--- src/rtl/rf_wb_arbiter_pkg.sv ---
// rf_wb_arbiter_pkg: shared constants and types for the register-file write-back arbiter.
//   DW / AW   : data and register address widths
//   NumRegs   : register count (one scoreboard bit each)
//   R0Idx     : index of the hard-wired zero register
//   req_e     : requester identifier for the round-robin pointer and the age bit
package rf_wb_arbiter_pkg;

  localparam int unsigned DW      = 16;
  localparam int unsigned AW      = 4;
  localparam int unsigned NumRegs = 16;

  localparam logic [AW-1:0] R0Idx = '0;

  typedef enum logic {
    ReqA = 1'b0,
    ReqM = 1'b1
  } req_e;

endpackage

--- src/rtl/rf_wb_arbiter_if.sv ---
// rf_wb_arbiter_if: bundles the write-back request handshakes, the decode scoreboard
// lookup and the register-file write port.
//   a_* / m_*           : ALU and load write-back requests (valid/ready, addr, data)
//   chk_rs / chk_rt     : decode source registers; rs_busy / rt_busy report pending writes
//   busy_vec            : pending-write bit per register
//   rf_we/waddr/wdata   : registered register-file write port
//   conflict_cnt        : saturating count of cycles with both holds valid
// master = requester/decode side, slave = arbiter.
interface rf_wb_arbiter_if
  import rf_wb_arbiter_pkg::*;
#(
  parameter int unsigned CntW = 16
) ();

  logic               a_valid;
  logic               a_ready;
  logic [AW-1:0]      a_addr;
  logic [DW-1:0]      a_data;
  logic               m_valid;
  logic               m_ready;
  logic [AW-1:0]      m_addr;
  logic [DW-1:0]      m_data;
  logic [AW-1:0]      chk_rs;
  logic [AW-1:0]      chk_rt;
  logic               rs_busy;
  logic               rt_busy;
  logic [NumRegs-1:0] busy_vec;
  logic               rf_we;
  logic [AW-1:0]      rf_waddr;
  logic [DW-1:0]      rf_wdata;
  logic [CntW-1:0]    conflict_cnt;

  modport master (
    output a_valid, a_addr, a_data, m_valid, m_addr, m_data, chk_rs, chk_rt,
    input  a_ready, m_ready, rs_busy, rt_busy, busy_vec, rf_we, rf_waddr, rf_wdata,
           conflict_cnt
  );

  modport slave (
    input  a_valid, a_addr, a_data, m_valid, m_addr, m_data, chk_rs, chk_rt,
    output a_ready, m_ready, rs_busy, rt_busy, busy_vec, rf_we, rf_waddr, rf_wdata,
           conflict_cnt
  );

endinterface

--- src/rtl/rf_wb_hold.sv ---
// rf_wb_hold: one-entry holding register for a single write-back requester.
//   clk_i, rst_i       : clock, synchronous active-high reset
//   valid_i / ready_o  : request handshake (ready forced low during reset)
//   addr_i, data_i     : destination register and write data
//   grant_i            : arbiter retires the held entry at the next edge
//   hold_v_o, hold_addr_o, hold_data_o : current held entry
//   capture_o          : a real (non-R0) entry is captured at the next edge
module rf_wb_hold
  import rf_wb_arbiter_pkg::*;
#(
  parameter bit ProtectR0 = 1'b1
) (
  input  logic          clk_i,
  input  logic          rst_i,
  input  logic          valid_i,
  output logic          ready_o,
  input  logic [AW-1:0] addr_i,
  input  logic [DW-1:0] data_i,
  input  logic          grant_i,
  output logic          hold_v_o,
  output logic [AW-1:0] hold_addr_o,
  output logic [DW-1:0] hold_data_o,
  output logic          capture_o
);

  logic          hold_v_q, hold_v_d;
  logic [AW-1:0] hold_addr_q, hold_addr_d;
  logic [DW-1:0] hold_data_q, hold_data_d;
  logic          xfer;
  logic          drop;

  // Ready when empty or when the entry leaves this edge: one transfer per cycle.
  assign ready_o   = ~rst_i & (~hold_v_q | grant_i);
  assign xfer      = valid_i & ready_o;
  // R0 writes complete the handshake but never occupy the hold.
  assign drop      = ProtectR0 && (addr_i == R0Idx);
  assign capture_o = xfer & ~drop;

  always_comb begin
    hold_v_d    = hold_v_q;
    hold_addr_d = hold_addr_q;
    hold_data_d = hold_data_q;
    if (capture_o) begin
      hold_v_d    = 1'b1;
      hold_addr_d = addr_i;
      hold_data_d = data_i;
    end else if (grant_i) begin
      hold_v_d    = 1'b0;
    end
  end

  always_ff @(posedge clk_i) begin
    if (rst_i) begin
      hold_v_q    <= 1'b0;
      hold_addr_q <= '0;
      hold_data_q <= '0;
    end else begin
      hold_v_q    <= hold_v_d;
      hold_addr_q <= hold_addr_d;
      hold_data_q <= hold_data_d;
    end
  end

  assign hold_v_o    = hold_v_q;
  assign hold_addr_o = hold_addr_q;
  assign hold_data_o = hold_data_q;

endmodule

--- src/rtl/rf_wb_arbiter.sv ---
// rf_wb_arbiter: shares the register file's single write port between the ALU (A) and
// load (M) write-back paths. Each path has a one-entry hold; arbitration is oldest-first
// with a round-robin tie-break for holds captured at the same edge. A pending-write
// scoreboard lets decode stall on outstanding writes.
//   clk_i, rst_i : clock, synchronous active-high reset
//   bus          : rf_wb_arbiter_if slave modport (requests, scoreboard, write port, counter)
module rf_wb_arbiter
  import rf_wb_arbiter_pkg::*;
#(
  parameter bit          ProtectR0 = 1'b1,
  parameter int unsigned CntW      = 16
) (
  input  logic           clk_i,
  input  logic           rst_i,
  rf_wb_arbiter_if.slave bus
);

  logic          hv_a, hv_m;
  logic [AW-1:0] ha_addr, hm_addr;
  logic [DW-1:0] ha_data, hm_data;
  logic          cap_a, cap_m;
  logic          grant_a, grant_m;
  logic          both;
  req_e          sel;

  req_e rr_q, rr_d;
  req_e age_q, age_d;   // which hold was captured first
  logic same_q, same_d; // both current holds were captured at the same edge

  logic          rf_we_q, rf_we_d;
  logic [AW-1:0] rf_waddr_q, rf_waddr_d;
  logic [DW-1:0] rf_wdata_q, rf_wdata_d;
  logic [CntW-1:0]    cnt_q, cnt_d;
  logic [NumRegs-1:0] busy;

  rf_wb_hold #(
    .ProtectR0 (ProtectR0)
  ) u_hold_a (
    .clk_i       (clk_i),
    .rst_i       (rst_i),
    .valid_i     (bus.a_valid),
    .ready_o     (bus.a_ready),
    .addr_i      (bus.a_addr),
    .data_i      (bus.a_data),
    .grant_i     (grant_a),
    .hold_v_o    (hv_a),
    .hold_addr_o (ha_addr),
    .hold_data_o (ha_data),
    .capture_o   (cap_a)
  );

  rf_wb_hold #(
    .ProtectR0 (ProtectR0)
  ) u_hold_m (
    .clk_i       (clk_i),
    .rst_i       (rst_i),
    .valid_i     (bus.m_valid),
    .ready_o     (bus.m_ready),
    .addr_i      (bus.m_addr),
    .data_i      (bus.m_data),
    .grant_i     (grant_m),
    .hold_v_o    (hv_m),
    .hold_addr_o (hm_addr),
    .hold_data_o (hm_data),
    .capture_o   (cap_m)
  );

  // Arbitration
  assign both    = hv_a & hv_m;
  assign sel     = same_q ? rr_q : age_q;
  assign grant_a = hv_a & (~hv_m | (sel == ReqA));
  assign grant_m = hv_m & (~hv_a | (sel == ReqM));

  always_comb begin
    rr_d   = rr_q;
    age_d  = age_q;
    same_d = same_q;
    if (both && same_q) begin
      rr_d = (rr_q == ReqA) ? ReqM : ReqA;
    end
    // A lone capture is younger than whatever the other hold keeps; if the other hold
    // empties the age bit is simply unused until the next capture.
    if (cap_a && cap_m) begin
      same_d = 1'b1;
    end else if (cap_a) begin
      same_d = 1'b0;
      age_d  = ReqM;
    end else if (cap_m) begin
      same_d = 1'b0;
      age_d  = ReqA;
    end
  end

  // Write-port register: addr/data hold their last value when idle.
  always_comb begin
    rf_we_d    = grant_a | grant_m;
    rf_waddr_d = rf_waddr_q;
    rf_wdata_d = rf_wdata_q;
    if (grant_a) begin
      rf_waddr_d = ha_addr;
      rf_wdata_d = ha_data;
    end else if (grant_m) begin
      rf_waddr_d = hm_addr;
      rf_wdata_d = hm_data;
    end
  end

  always_comb begin
    cnt_d = cnt_q;
    if (both && (cnt_q != {CntW{1'b1}})) begin
      cnt_d = cnt_q + 1'b1;
    end
  end

  always_ff @(posedge clk_i) begin
    if (rst_i) begin
      rr_q       <= ReqA;
      age_q      <= ReqA;
      same_q     <= 1'b0;
      rf_we_q    <= 1'b0;
      rf_waddr_q <= '0;
      rf_wdata_q <= '0;
      cnt_q      <= '0;
    end else begin
      rr_q       <= rr_d;
      age_q      <= age_d;
      same_q     <= same_d;
      rf_we_q    <= rf_we_d;
      rf_waddr_q <= rf_waddr_d;
      rf_wdata_q <= rf_wdata_d;
      cnt_q      <= cnt_d;
    end
  end

  // Scoreboard; the rf_we term covers the register file's falling-edge write window.
  always_comb begin
    busy = '0;
    for (int r = 0; r < NumRegs; r++) begin
      busy[r] = (hv_a && (ha_addr == AW'(r))) || (hv_m && (hm_addr == AW'(r))) ||
                (rf_we_q && (rf_waddr_q == AW'(r)));
    end
  end

  assign bus.busy_vec     = busy;
  assign bus.rs_busy      = busy[bus.chk_rs];
  assign bus.rt_busy      = busy[bus.chk_rt];
  assign bus.rf_we        = rf_we_q;
  assign bus.rf_waddr     = rf_waddr_q;
  assign bus.rf_wdata     = rf_wdata_q;
  assign bus.conflict_cnt = cnt_q;

endmodule

--- src/flat_wrapper.sv ---
// flat-port wrapper written by rule: the top's interface ports become plain ports
module rf_wb_arbiter_flat import rf_wb_arbiter_pkg::*;
#(
  parameter bit          ProtectR0 = 1'b1,
  parameter int unsigned CntW      = 16
)
  (clk_i, rst_i, bus_a_valid, bus_a_addr, bus_a_data, bus_m_valid, bus_m_addr, bus_m_data, bus_chk_rs, bus_chk_rt, bus_a_ready, bus_m_ready, bus_rs_busy, bus_rt_busy, bus_busy_vec, bus_rf_we, bus_rf_waddr, bus_rf_wdata, bus_conflict_cnt);
  rf_wb_arbiter_if #(.CntW(CntW)) bus_i ();
  input  logic clk_i;
  input  logic rst_i;
  input wire logic [$bits(bus_i.a_valid)-1:0] bus_a_valid;
  input wire logic [$bits(bus_i.a_addr)-1:0] bus_a_addr;
  input wire logic [$bits(bus_i.a_data)-1:0] bus_a_data;
  input wire logic [$bits(bus_i.m_valid)-1:0] bus_m_valid;
  input wire logic [$bits(bus_i.m_addr)-1:0] bus_m_addr;
  input wire logic [$bits(bus_i.m_data)-1:0] bus_m_data;
  input wire logic [$bits(bus_i.chk_rs)-1:0] bus_chk_rs;
  input wire logic [$bits(bus_i.chk_rt)-1:0] bus_chk_rt;
  output wire logic [$bits(bus_i.a_ready)-1:0] bus_a_ready;
  output wire logic [$bits(bus_i.m_ready)-1:0] bus_m_ready;
  output wire logic [$bits(bus_i.rs_busy)-1:0] bus_rs_busy;
  output wire logic [$bits(bus_i.rt_busy)-1:0] bus_rt_busy;
  output wire logic [$bits(bus_i.busy_vec)-1:0] bus_busy_vec;
  output wire logic [$bits(bus_i.rf_we)-1:0] bus_rf_we;
  output wire logic [$bits(bus_i.rf_waddr)-1:0] bus_rf_waddr;
  output wire logic [$bits(bus_i.rf_wdata)-1:0] bus_rf_wdata;
  output wire logic [$bits(bus_i.conflict_cnt)-1:0] bus_conflict_cnt;
  assign bus_i.a_valid = bus_a_valid;
  assign bus_i.a_addr = bus_a_addr;
  assign bus_i.a_data = bus_a_data;
  assign bus_i.m_valid = bus_m_valid;
  assign bus_i.m_addr = bus_m_addr;
  assign bus_i.m_data = bus_m_data;
  assign bus_i.chk_rs = bus_chk_rs;
  assign bus_i.chk_rt = bus_chk_rt;
  assign bus_a_ready = bus_i.a_ready;
  assign bus_m_ready = bus_i.m_ready;
  assign bus_rs_busy = bus_i.rs_busy;
  assign bus_rt_busy = bus_i.rt_busy;
  assign bus_busy_vec = bus_i.busy_vec;
  assign bus_rf_we = bus_i.rf_we;
  assign bus_rf_waddr = bus_i.rf_waddr;
  assign bus_rf_wdata = bus_i.rf_wdata;
  assign bus_conflict_cnt = bus_i.conflict_cnt;
  rf_wb_arbiter #(.ProtectR0(ProtectR0), .CntW(CntW)) u_core (.clk_i(clk_i), .rst_i(rst_i), .bus(bus_i));
endmodule
--- config.mk ---
export PLATFORM = ihp-sg13g2
export DESIGN_NAME = rf_wb_arbiter_flat
export DESIGN_NICKNAME = d
export VERILOG_FILES = /design/src/rtl/rf_wb_arbiter_pkg.sv /design/src/rtl/rf_wb_arbiter_if.sv /design/src/rtl/rf_wb_hold.sv /design/src/rtl/rf_wb_arbiter.sv /design/src/flat_wrapper.sv
export SDC_FILE = /design/constraint.sdc
export NUM_CORES = 1
export LEC_CHECK = 0
export BUFFER_PORTS_ARGS = -buffer_cell sg13g2_buf_1
export CAP_MARGIN = 15
export CORE_ASPECT_RATIO = 0.5
export CORE_MARGIN = 22
export CORE_UTILIZATION = 35
export CTS_BUF_LIST = sg13g2_buf_2
export DETAILED_ROUTE_END_ITERATION = 6
export SLEW_MARGIN = 10
export SYNTH_ARGS = -nofsm -noshare
export SYNTH_HDL_FRONTEND = slang
export SYNTH_HIERARCHICAL = 1
export SYNTH_SLANG_ARGS = --single-unit
--- constraint.sdc ---
create_clock -name clk_i -period 3.3 [get_ports clk_i]
set_input_delay 0 -clock clk_i [delete_from_list [all_inputs] [get_ports clk_i]]
set_output_delay 0 -clock clk_i [all_outputs]
set_load 0.02 [all_outputs]
==> run_results.csv, run 1 <==
group,metric,value,unit
timing,fin_crit,1.830,ns
drt,routed_wl,17.92,mm
timing,setup_viol_count_final,0,
cells_and_area,antenna_cells,0,
worst_hold_path,hold_class,"input pin to flop",
power,internal-power,1.658,mW
cells_and_area,finalInstanceArea,10640,µm²
timing,hold_violations,0,
timing,drv_fanout,1,
setup_path,crit_arrival,1.83,ns
synth,post-synth-top-area-fraction,0.4842,
timing,finalMaxSlewViolations,0,
setup_path,critPathMaxStageDelay,0.32,ns
cells_and_area,final_util,0.4622,
setup_path,required,3.30,ns
setup_path,worst_setup_path_start_kind,"flop",
cells_and_area,drive_above_1_share,0.04469,
cts,hold_buffers,48,
power,p_leak,822.7,nW
cts,cts_tree,"done",
floorplanning,rows,28,
timing,worst_slew_pin_slew,0.5627,ns
setup_path,critPathBufInv,2,
power,p_seq_frac,0.702,
cts,cts_max_path_buffers,2,
cells_and_area,fillCellCount,1355,
grt,antenna_found_initial,0,
cts,cts.sinks,82,
synth,ys_seq_area_frac,0.4842,
grt,grt_pass1_wl,28.06,mm
cts,cts_htree_levels,4,
synth,synth.avg_cell_area,18.73,µm²
setup_path,worstPathMaxFanout,8,
place,dp_hpwl,13.78,mm
power,clockPowerShare,0.165,
drt,wire_per_inst,25.03,µm
setup_path,end_kind,"primary output",
timing,layout_worst_path_cycle_share,0.5545,
grt,grt_max_degree,17,
drt,drc,0,
cts,cts_buffers,17,
setup_path,crit_path_start,"u_core/u_hold_a/hold_v_o$_SDFFE_PP0P_",
place,place.gp.congestion,0.5512,
power,p_switching,0.3693,mW
cts,cts_root_buf,"buf_2",
synth,yosysWarnings,6,
synth,synth_seq_cells,82,
setup_path,critPathSlowestCell,"nor2b_1",
cells_and_area,layout.cells.non_filler,716,
floorplanning,ios,109,
drt,postRouteAntennaNets,0,
synth,yosysTopAreaCell,"dfrbpq_1",
timing,tns,0,ns
grt,gr-usage-metal2,0.1575,
floorplanning,dieArea,40010,µm²
grt,grt_usage,0.06065,
timing,whs,0.1496,ns
setup_path,path_delay_family,"simple AND/OR/NAND/NOR gates",
floorplanning,core_area,23010,µm²
setup_path,path_class,"flop to primary output",
timing,fmax,546.4,MHz
power,peakVddDrop,0.002264,V
worst_hold_path,worstHoldStart,"bus_a_valid",
grt,busiest_layer,"Metal2",
synth,synth_flop_cell,"dfrbpq_1",
grt,grt_overflow,0,
drt,avgViaCountPerCell,5.398,
place,post-place-cells,637,
power,sw_frac_of_total,0.1821,
synth,ys_types,33,
cts,clk_latency,0.33,ns
grt,use_metal4,0.001965,
floorplanning,start_util,0.3605,
grt,grtUsagemetal3,0.09092,
cts,clkTransAtPathRegs,0.07,ns
timing,relSlewSlack,0.7756,
drt,drt_iter0_drc,182,
floorplanning,fp.dieH,152.9,µm
timing,skew,0.01073,ns
drt,num_vias,3865,
run_status,outcome,"finished, violations left",
cells_and_area,multi_input_area,3857,µm²
floorplanning,tap_cells,0,
run_status,violations,"max-fanout violations",
cells_and_area,fin_nets,756,
synth,yosysMostFrequentCell,"dfrbpq_1",
floorplanning,die_width,261.7,µm
cts,cts_resized,0,
synth,synthTopCellsByArea,"dfrbpq_1 (48%), mux2_1 (14%), nor2b_1 (6.0%)",
place,post_dp_cell_area,9624,µm²
synth,yosys-top-cells-count,"dfrbpq_1 (82), mux2_1 (63), nor2b_1 (55)",
setup_path,crit_chain,"buf_1 -> nor2b_1 -> nand4_1 -> nand3_1 -> mux4_1 -> mux4_1 -> buf_1",
grt,grt_pass1_vias,4104,
drt,firstDrtPassIters,5,
cells_and_area,areaGrowthSynthToFinish,28.21,%
job,maxCapViolCount,0,
cells_and_area,register_area,4017,µm²
power,powerDensity,190.7,nW/µm²
place,port-buffer-count,108,
synth,synth_area,8297,µm²
synth,synth_cells,443,
power,pwr-share-comb,0.133,
cts,cts_setup_buffers,0,
timing,rsz0062_at_grt,"no",
setup_path,timing.rr.start,"u_core/same_q$_SDFFE_PP0P_",
sequential cells by signal, summed over array words and instances (netlist names):
name                         count
u_core/rr_q                      1
u_core/u_hold_a/hold_v_o         1
u_core/u_hold_m/hold_addr_o      4
u_core/bus.rf_waddr              4
u_core/same_q                    1
u_core/bus.rf_wdata             16
u_core/u_hold_a/hold_addr_o      4
u_core/u_hold_m/hold_data_o     16
u_core/bus.conflict_cnt         16
u_core/age_q                     1
u_core/u_hold_a/hold_data_o     16
u_core/u_hold_m/hold_v_o         1
u_core/bus.rf_we                 1
metrics by stage:
stage | setup slack (ns) | power (mW)
final | 1.470 | 2.028
after floorplan | 1.890 | 1.615
after detailed placement | 1.668 | 1.683
after global placement | 1.727 | 1.678
after CTS | 1.453 | 2.048
after global routing | 1.273 | 2.104
path summary, 6_finish.rpt:
| kind | end | slack, ns | depth (start not counted) |
|---|---|---|---|
| max reg2reg | u_core/u_hold_a/hold_v_o$_SDFFE_PP0P_ | 1.55 | 8 |
| max | bus_rs_busy | 1.47 | 7 |
| min | u_core/age_q$_SDFFE_PP0P_ | 0.15 | 6 |
| min reg2reg | u_core/age_q$_SDFFE_PP0P_ | 0.33 | 2 |
layout by cell type, fill, tap and decap left out, types with 3 or more instances in the layout:
cell type	Yosys	final
a21oi_1	10	10
a22oi_1	24	24
and2_1	5	5
and3_1	4	4
and4_1	4	4
buf_1	16	136
buf_2	0	17
dfrbpq_1	82	82
dlygate4sd3_1	0	48
inv_1	28	42
mux2_1	63	63
mux4_1	10	10
nand2_1	16	16
nand2b_1	10	10
nand3_1	34	34
nand3b_1	8	8
nand4_1	8	8
nor2_1	20	20
nor2b_1	55	55
nor3_1	5	5
nor4_2	4	4
o21ai_1	8	8
or3_2	3	3
tiehi	3	82
xor2_1	5	5
worst register-to-register path: cells and delay by family (launching register included):
family	cells	stage delay [ns]
flip-flops	1	0.22
AND/OR/NAND/NOR	2	0.20
multiplexers	1	0.18
AO/OA/AOI/OAI	2	0.17
buffers and inverters	3	0.88
logic make-up (layout without fill, tap and decap cells):
group / count (synthesis) / after routing / synth area share
flops: 82 / 82 / 0.4842
compound gates: 42 / 42 / 0.05107
mux: 75 / 75 / 0.1885
other cells: 3 / 82 / 0.002624
xor+xnor: 6 / 6 / 0.01050
simple gates: 184 / 184 / 0.2148
buf+inv: 51 / 245 / 0.04833
metal layers:
layer,wire length (µm),vias up,share of wire
Metal1,-,2079,-
Metal2,10080,1695,0.56
Metal3,7266,91,0.41
Metal4,579,0,0.032
Metal5,0,-,0
cell type report:
cell class              instances  area share
flip-flops and latches         82      0.3776
multi-input cells             307      0.3626
repair buffers                184      0.1665
tie cells                      82     0.05594
inverters                      30     0.01569
clock buffers                  17     0.01450
clock inverters                14    0.007164
power groups by stage:
| stage | registers [mW] | clock network (mW) | logic, mW |
|---|---|---|---|
| after global placement | 1.45 | 0 | 0.228 |
| after floorplan | 1.45 | 0 | 0.163 |
| after CTS | 1.42 | 0.355 | 0.270 |
| final | 1.42 | 0.334 | 0.270 |
| after global routing | 1.42 | 0.385 | 0.294 |
| after detailed placement | 1.45 | 0 | 0.232 |
No activity file was read; power rests on OpenSTA's default activity.
==> run 2, diff against run 1 <==
Clock period 3.3 ns to 1.65 ns, I/O delays scaled along.
==> run_results.csv, run 2 (synthesis results as in run 1) <==
group,metric,value,unit
floorplanning,die_width,261.7,µm
timing,skew,0.009308,ns
cts,cts_max_path_buffers,2,
worst_hold_path,hold_depth,3,
cells_and_area,final_cell_mix,"buf_1 (142), tiehi (82), dfrbpq_1 (77), mux2_1 (63), nor2b_1 (48)",
power,powerDensity,380.3,nW/µm²
timing,hold_violations,0,
cells_and_area,finalInstanceArea,10680,µm²
cts,cts_htree_levels,4,
worst_hold_path,hold_class,"input pin to flop",
grt,grt_usage,0.05785,
place,post_dp_cell_area,9685,µm²
setup_path,required,1.65,ns
timing,fmax,662.3,MHz
drt,avgViaCountPerCell,5.355,
power,p_total,4.062,mW
timing,whs,0.2192,ns
cells_and_area,drive_above_1_share,0.06925,
grt,antenna_found_initial,0,
drt,drc,0,
cells_and_area,areaGrowthSynthToFinish,28.73,%
floorplanning,dieArea,40010,µm²
setup_path,cpMostUsedCell,"mux4_1",
setup_path,critPathSlowestCell,"dfrbpq_1",
cells_and_area,fin_nets,762,
drt,num_vias,3866,
timing,setup_viol_count_final,0,
timing,layout_worst_path_cycle_share,0.9151,
setup_path,reg2reg_depth,7,
setup_path,end_kind,"primary output",
drt,dr_wl_metal3,7.103,mm
cts,cts.sinks,82,
drt,postRouteAntennaNets,0,
floorplanning,start_util,0.3605,
cts,clkTransAtPathRegs,0.07,ns
place,port-buffer-count,108,
cells_and_area,antenna_cells,0,
run_status,violations,"max-fanout violations",
floorplanning,tap_cells,0,
drt,firstDrtPassIters,4,
grt,grt_pass1_vias,4118,
timing,drv_fanout,1,
setup_path,critPathMaxStageDelay,0.23,ns
cells_and_area,final_common_cell,"buf_1",
floorplanning,core_area,23010,µm²
drt,topRoutingLayerUsed,"Metal4",
grt,grt_overflow,0,
run_status,outcome,"finished, violations left",
timing,finalMaxSlewViolations,0,
drt,wire_per_inst,24.24,µm
drt,dr_wl_metal4,236,µm
power,peakVddDrop,0.003849,V
grt,grt_pass1_wl,27.14,mm
cts,cts_root_buf,"buf_2",
floorplanning,rows,28,
floorplanning,fp.dieH,152.9,µm
cts,clk_latency,0.33,ns
power,p_leak,822.1,nW
setup_path,crit_arrival,1.51,ns
floorplanning,ios,109,
cts,cts_tree,"done",
setup_path,crit_chain,"buf_1 -> nand3b_1 -> nand3_1 -> mux4_1 -> mux4_1 -> buf_2",
setup_path,worst_setup_path_start_kind,"flop",
place,place.gp.congestion,0.5534,
drt,routed_wl,17.50,mm
setup_path,path_class,"flop to primary output",
grt,grt_max_degree,17,
cts,cts_buffers,17,
setup_path,worstPathMaxFanout,8,
place,dp_hpwl,13.56,mm
job,maxCapViolCount,0,
timing,fin_crit,1.510,ns
timing,worst_slew_pin_slew,0.2707,ns
drt,drt_iter0_drc,146,
drt,wl_metal2,10.16,mm
timing,relSlewSlack,0.8920,
## run 2: cell types whose count changed in the layout (fill, tap and decap cells not counted), sizes merged
cell | previous run | this run
dlygate4sd3 | 48 | 43
buf | 153 | 164
## run 2: area by class of cell
cell class	count	area [µm²]
Fill cell	1364	12330
Sequential cell	82	4026
Multi-Input combinational cell	307	3883
Timing Repair Buffer	190	1778
Tie cell	82	595.1
Inverter	30	168.7
Clock buffer	17	154.2
Clock inverter	14	76.20
## run 2: worst paths after layout
check                                                                  from                                           end  slack (ns)
worst max-delay path            u_core/u_hold_m/hold_addr_o[1]$_SDFFE_PP0P_                                   bus_rs_busy        0.14
worst max register to register                   u_core/same_q$_SDFFE_PP0P_   u_core/u_hold_a/hold_addr_o[1]$_SDFFE_PP0P_        0.25
worst min register to register                    u_core/age_q$_SDFFE_PP0P_                     u_core/age_q$_SDFFE_PP0P_        0.32
worst min-delay path                                         bus_m_data[12]  u_core/u_hold_m/hold_data_o[12]$_SDFFE_PP0P_        0.22
## run 2: power breakdown
group          internal, mW  total, mW  switching (mW)
Sequential             2.80       2.85          0.0523
Clock                 0.226      0.673           0.445
Combinational         0.289      0.535           0.246
## run 2: worst max-delay path: cells and delay by family, from the launching register on
| kind | cells | cell delay, ns |
|---|---|---|
| buf+inv | 2 | 0.26 |
| mux | 2 | 0.42 |
| simple gates | 2 | 0.27 |
| flops | 1 | 0.23 |
## run 2: per-stage QoR
step           setup TNS [ns]  std cells  worst slack (ns)  utilization
2_1_floorplan               0        522            0.2396            -
3_3_place_gp                0        645            0.2772       0.4208
3_5_place_dp                0        645            0.2548       0.4208
4_1_cts                     0        718           0.01900       0.4610
5_1_grt             -0.003806        722         -0.003806       0.4641
6_report                    0        722            0.1400       0.4641
## run 2: routing by layer
metal / global-route usage / vias up
Metal3: 0.08541 / 39
Metal1: - / 2094
Metal2: 0.1537 / 1733
Metal4: 0 / 0
Metal5: 0 / -
## run 2: timing repair
action                                 in CTS  in global routing
endpoints found under the hold margin      42                  1
pin swaps                                   0                  1
setup buffers                               0                  3
gates resized for setup                     2                 14
hold buffers                               42                  1
setup endpoints to repair                   2                  2
==> run 3, diff against run 2 <==
Settings changed: CORE_UTILIZATION 35 to 51, GPL_TIMING_DRIVEN from default to 1, PLACE_DENSITY from default to 0.79.
==> run_results.csv, run 3 (synthesis results as in run 1) <==
group,metric,value,unit
grt,grt_pass1_wl,27.87,mm
power,powerDensity,381.7,nW/µm²
cells_and_area,fillCellCount,732,
floorplanning,start_util,0.5302,
timing,setup_viol_count_final,0,
place,dp_hpwl,13.68,mm
run_status,violations,"max-fanout violations",
cells_and_area,areaGrowthSynthToFinish,29.04,%
grt,grt_usage,0.08042,
floorplanning,die_width,224.4,µm
drt,drt_iter0_drc,345,
drt,wl_metal2,10.46,mm
setup_path,worst_setup_path_start_kind,"flop",
timing,drv_fanout,1,
setup_path,crit_path_start,"u_core/u_hold_m/hold_v_o$_SDFFE_PP0P_",
setup_path,required,1.88,ns
worst_hold_path,hold_class,"input pin to flop",
grt,grt_pass1_vias,4111,
floorplanning,tap_cells,0,
setup_path,reg2reg_depth,7,
run_status,outcome,"finished, violations left",
timing,finalMaxSlewViolations,0,
cells_and_area,fin_nets,762,
drt,wire_per_inst,25.18,µm
place,place.gp.congestion,0.5707,
timing,whs,0.2055,ns
timing,fmax,644.4,MHz
cells_and_area,final_cell_mix,"buf_1 (138), tiehi (82), dfrbpq_1 (75), mux2_1 (63), nor2b_1 (49)",
cells_and_area,final_common_cell,"buf_1",
cts,cts_buffers,17,
cts,clk_latency,0.34,ns
drt,avgViaCountPerCell,5.550,
grt,antenna_found_initial,0,
floorplanning,rows,23,
drt,num_vias,4007,
cells_and_area,register_area,4030,µm²
setup_path,end_kind,"flop",
floorplanning,fp.dieH,134.2,µm
cells_and_area,drive_above_1_share,0.07479,
cts,cts_max_path_buffers,2,
power,p_total,4.087,mW
drt,dr_wl_metal4,504,µm
power,p_leak,371.3,nW
power,peakVddDrop,0.004045,V
drt,drc,0,
setup_path,timing.rr.start,"u_core/u_hold_m/hold_v_o$_SDFFE_PP0P_",
drt,dr_wl_metal3,7.214,mm
setup_path,critPathCapture,"u_core/u_hold_m/hold_data_o[8]$_SDFFE_PP0P_",
timing,layout_worst_path_cycle_share,0.9405,
job,maxCapViolCount,0,
timing,worst_slew_pin_slew,0.4404,ns
cts,cts_root_buf,"buf_2",
grt,grt_max_degree,17,
floorplanning,dieArea,30110,µm²
drt,firstDrtPassIters,4,
place,place_ws,0.2057,ns
floorplanning,core_area,15650,µm²
cts,cts_htree_levels,4,
cells_and_area,antenna_cells,0,
grt,grt_overflow,0,
setup_path,reg2reg_slack,0.1,ns
place,port-buffer-count,108,
timing,relSlewSlack,0.8243,
timing,layout_setup_ws,0.09821,ns
setup_path,crit_arrival,1.78,ns
timing,hold_violations,0,
cts,cts.sinks,82,
cts,cts_tree,"done",
timing,fin_crit,1.552,ns
timing,tns,0,ns
drt,postRouteAntennaNets,0,
cts,clkTransAtPathRegs,0.07,ns
setup_path,timing.rr.end,"u_core/u_hold_m/hold_data_o[8]$_SDFFE_PP0P_",
setup_path,path_class,"flop to flop",
cells_and_area,multi_input_area,3883,µm²
timing,skew,0.01335,ns
floorplanning,ios,109,
drt,routed_wl,18.18,mm
setup_path,worstPathMaxFanout,6,
-- run 3: how the worst min path moves through the flow --
stage                                                    to           start  slack [ns]  cells past startpoint
2_1_floorplan   u_core/u_hold_a/hold_addr_o[0]$_SDFFE_PP0P_   bus_a_addr[0]        0.13                      1
4_1_cts        u_core/u_hold_m/hold_data_o[14]$_SDFFE_PP0P_  bus_m_data[14]        0.18                      3
3_5_place_dp   u_core/u_hold_m/hold_data_o[11]$_SDFFE_PP0P_  bus_m_data[11]        0.19                      2
3_3_place_gp    u_core/u_hold_a/hold_data_o[1]$_SDFFE_PP0P_   bus_a_data[1]        0.19                      2
6_report        u_core/u_hold_m/hold_data_o[5]$_SDFFE_PP0P_   bus_m_data[5]        0.21                      3
5_1_grt        u_core/u_hold_a/hold_data_o[13]$_SDFFE_PP0P_  bus_a_data[13]        0.14                      3
-- run 3: what timing repair did --
action	in CTS	in global routing
setup endpoints to repair	2	2
hold buffers	45	0
endpoints found under the hold margin	42	0
setup buffers	0	3
gates resized for setup	2	17
pin swaps	1	3
-- run 3: cell type report --
cell class / instances / area share
Multi-Input combinational cell: 307 / 0.3626
Timing Repair Buffer: 190 / 0.1681
Clock inverter: 14 / 0.007117
Clock buffer: 17 / 0.01440
Tie cell: 82 / 0.05558
Inverter: 30 / 0.01576
Sequential cell: 82 / 0.3764
-- run 3: worst max-delay path, cell delays in order (launching register included) --
cell	delay (ns)
dfrbpq_2	0.21
buf_1	0.13
inv_1	0.06
nor2_1	0.11
nor2b_2	0.06
nor4_2	0.26
mux2_1	0.23
dlygate4sd3_1	0.38
-- run 3: through the flow --
step           instance area, µm²  instances    util
3_5_place_dp                 9673        643  0.6181
4_1_cts                     10650        719  0.6802
3_3_place_gp                 9673        643  0.6181
5_1_grt                     10710        722  0.6842
6_report                    10710        722  0.6842
2_1_floorplan                8871        522       -
-- run 3: layer usage --
metal	global-route usage	up-vias	part of all wire
Metal1	-	2087	-
Metal2	0.2208	1811	0.58
Metal3	0.1150	109	0.40
Metal4	0.0001511	0	0.028
Metal5	0	-	0
-- run 3: report_power, final --
part / internal, mW / switching (mW)
clock: 0.227 / 0.457
sequential: 2.80 / 0.0540
combinational: 0.293 / 0.254
total: 3.32 / 0.765
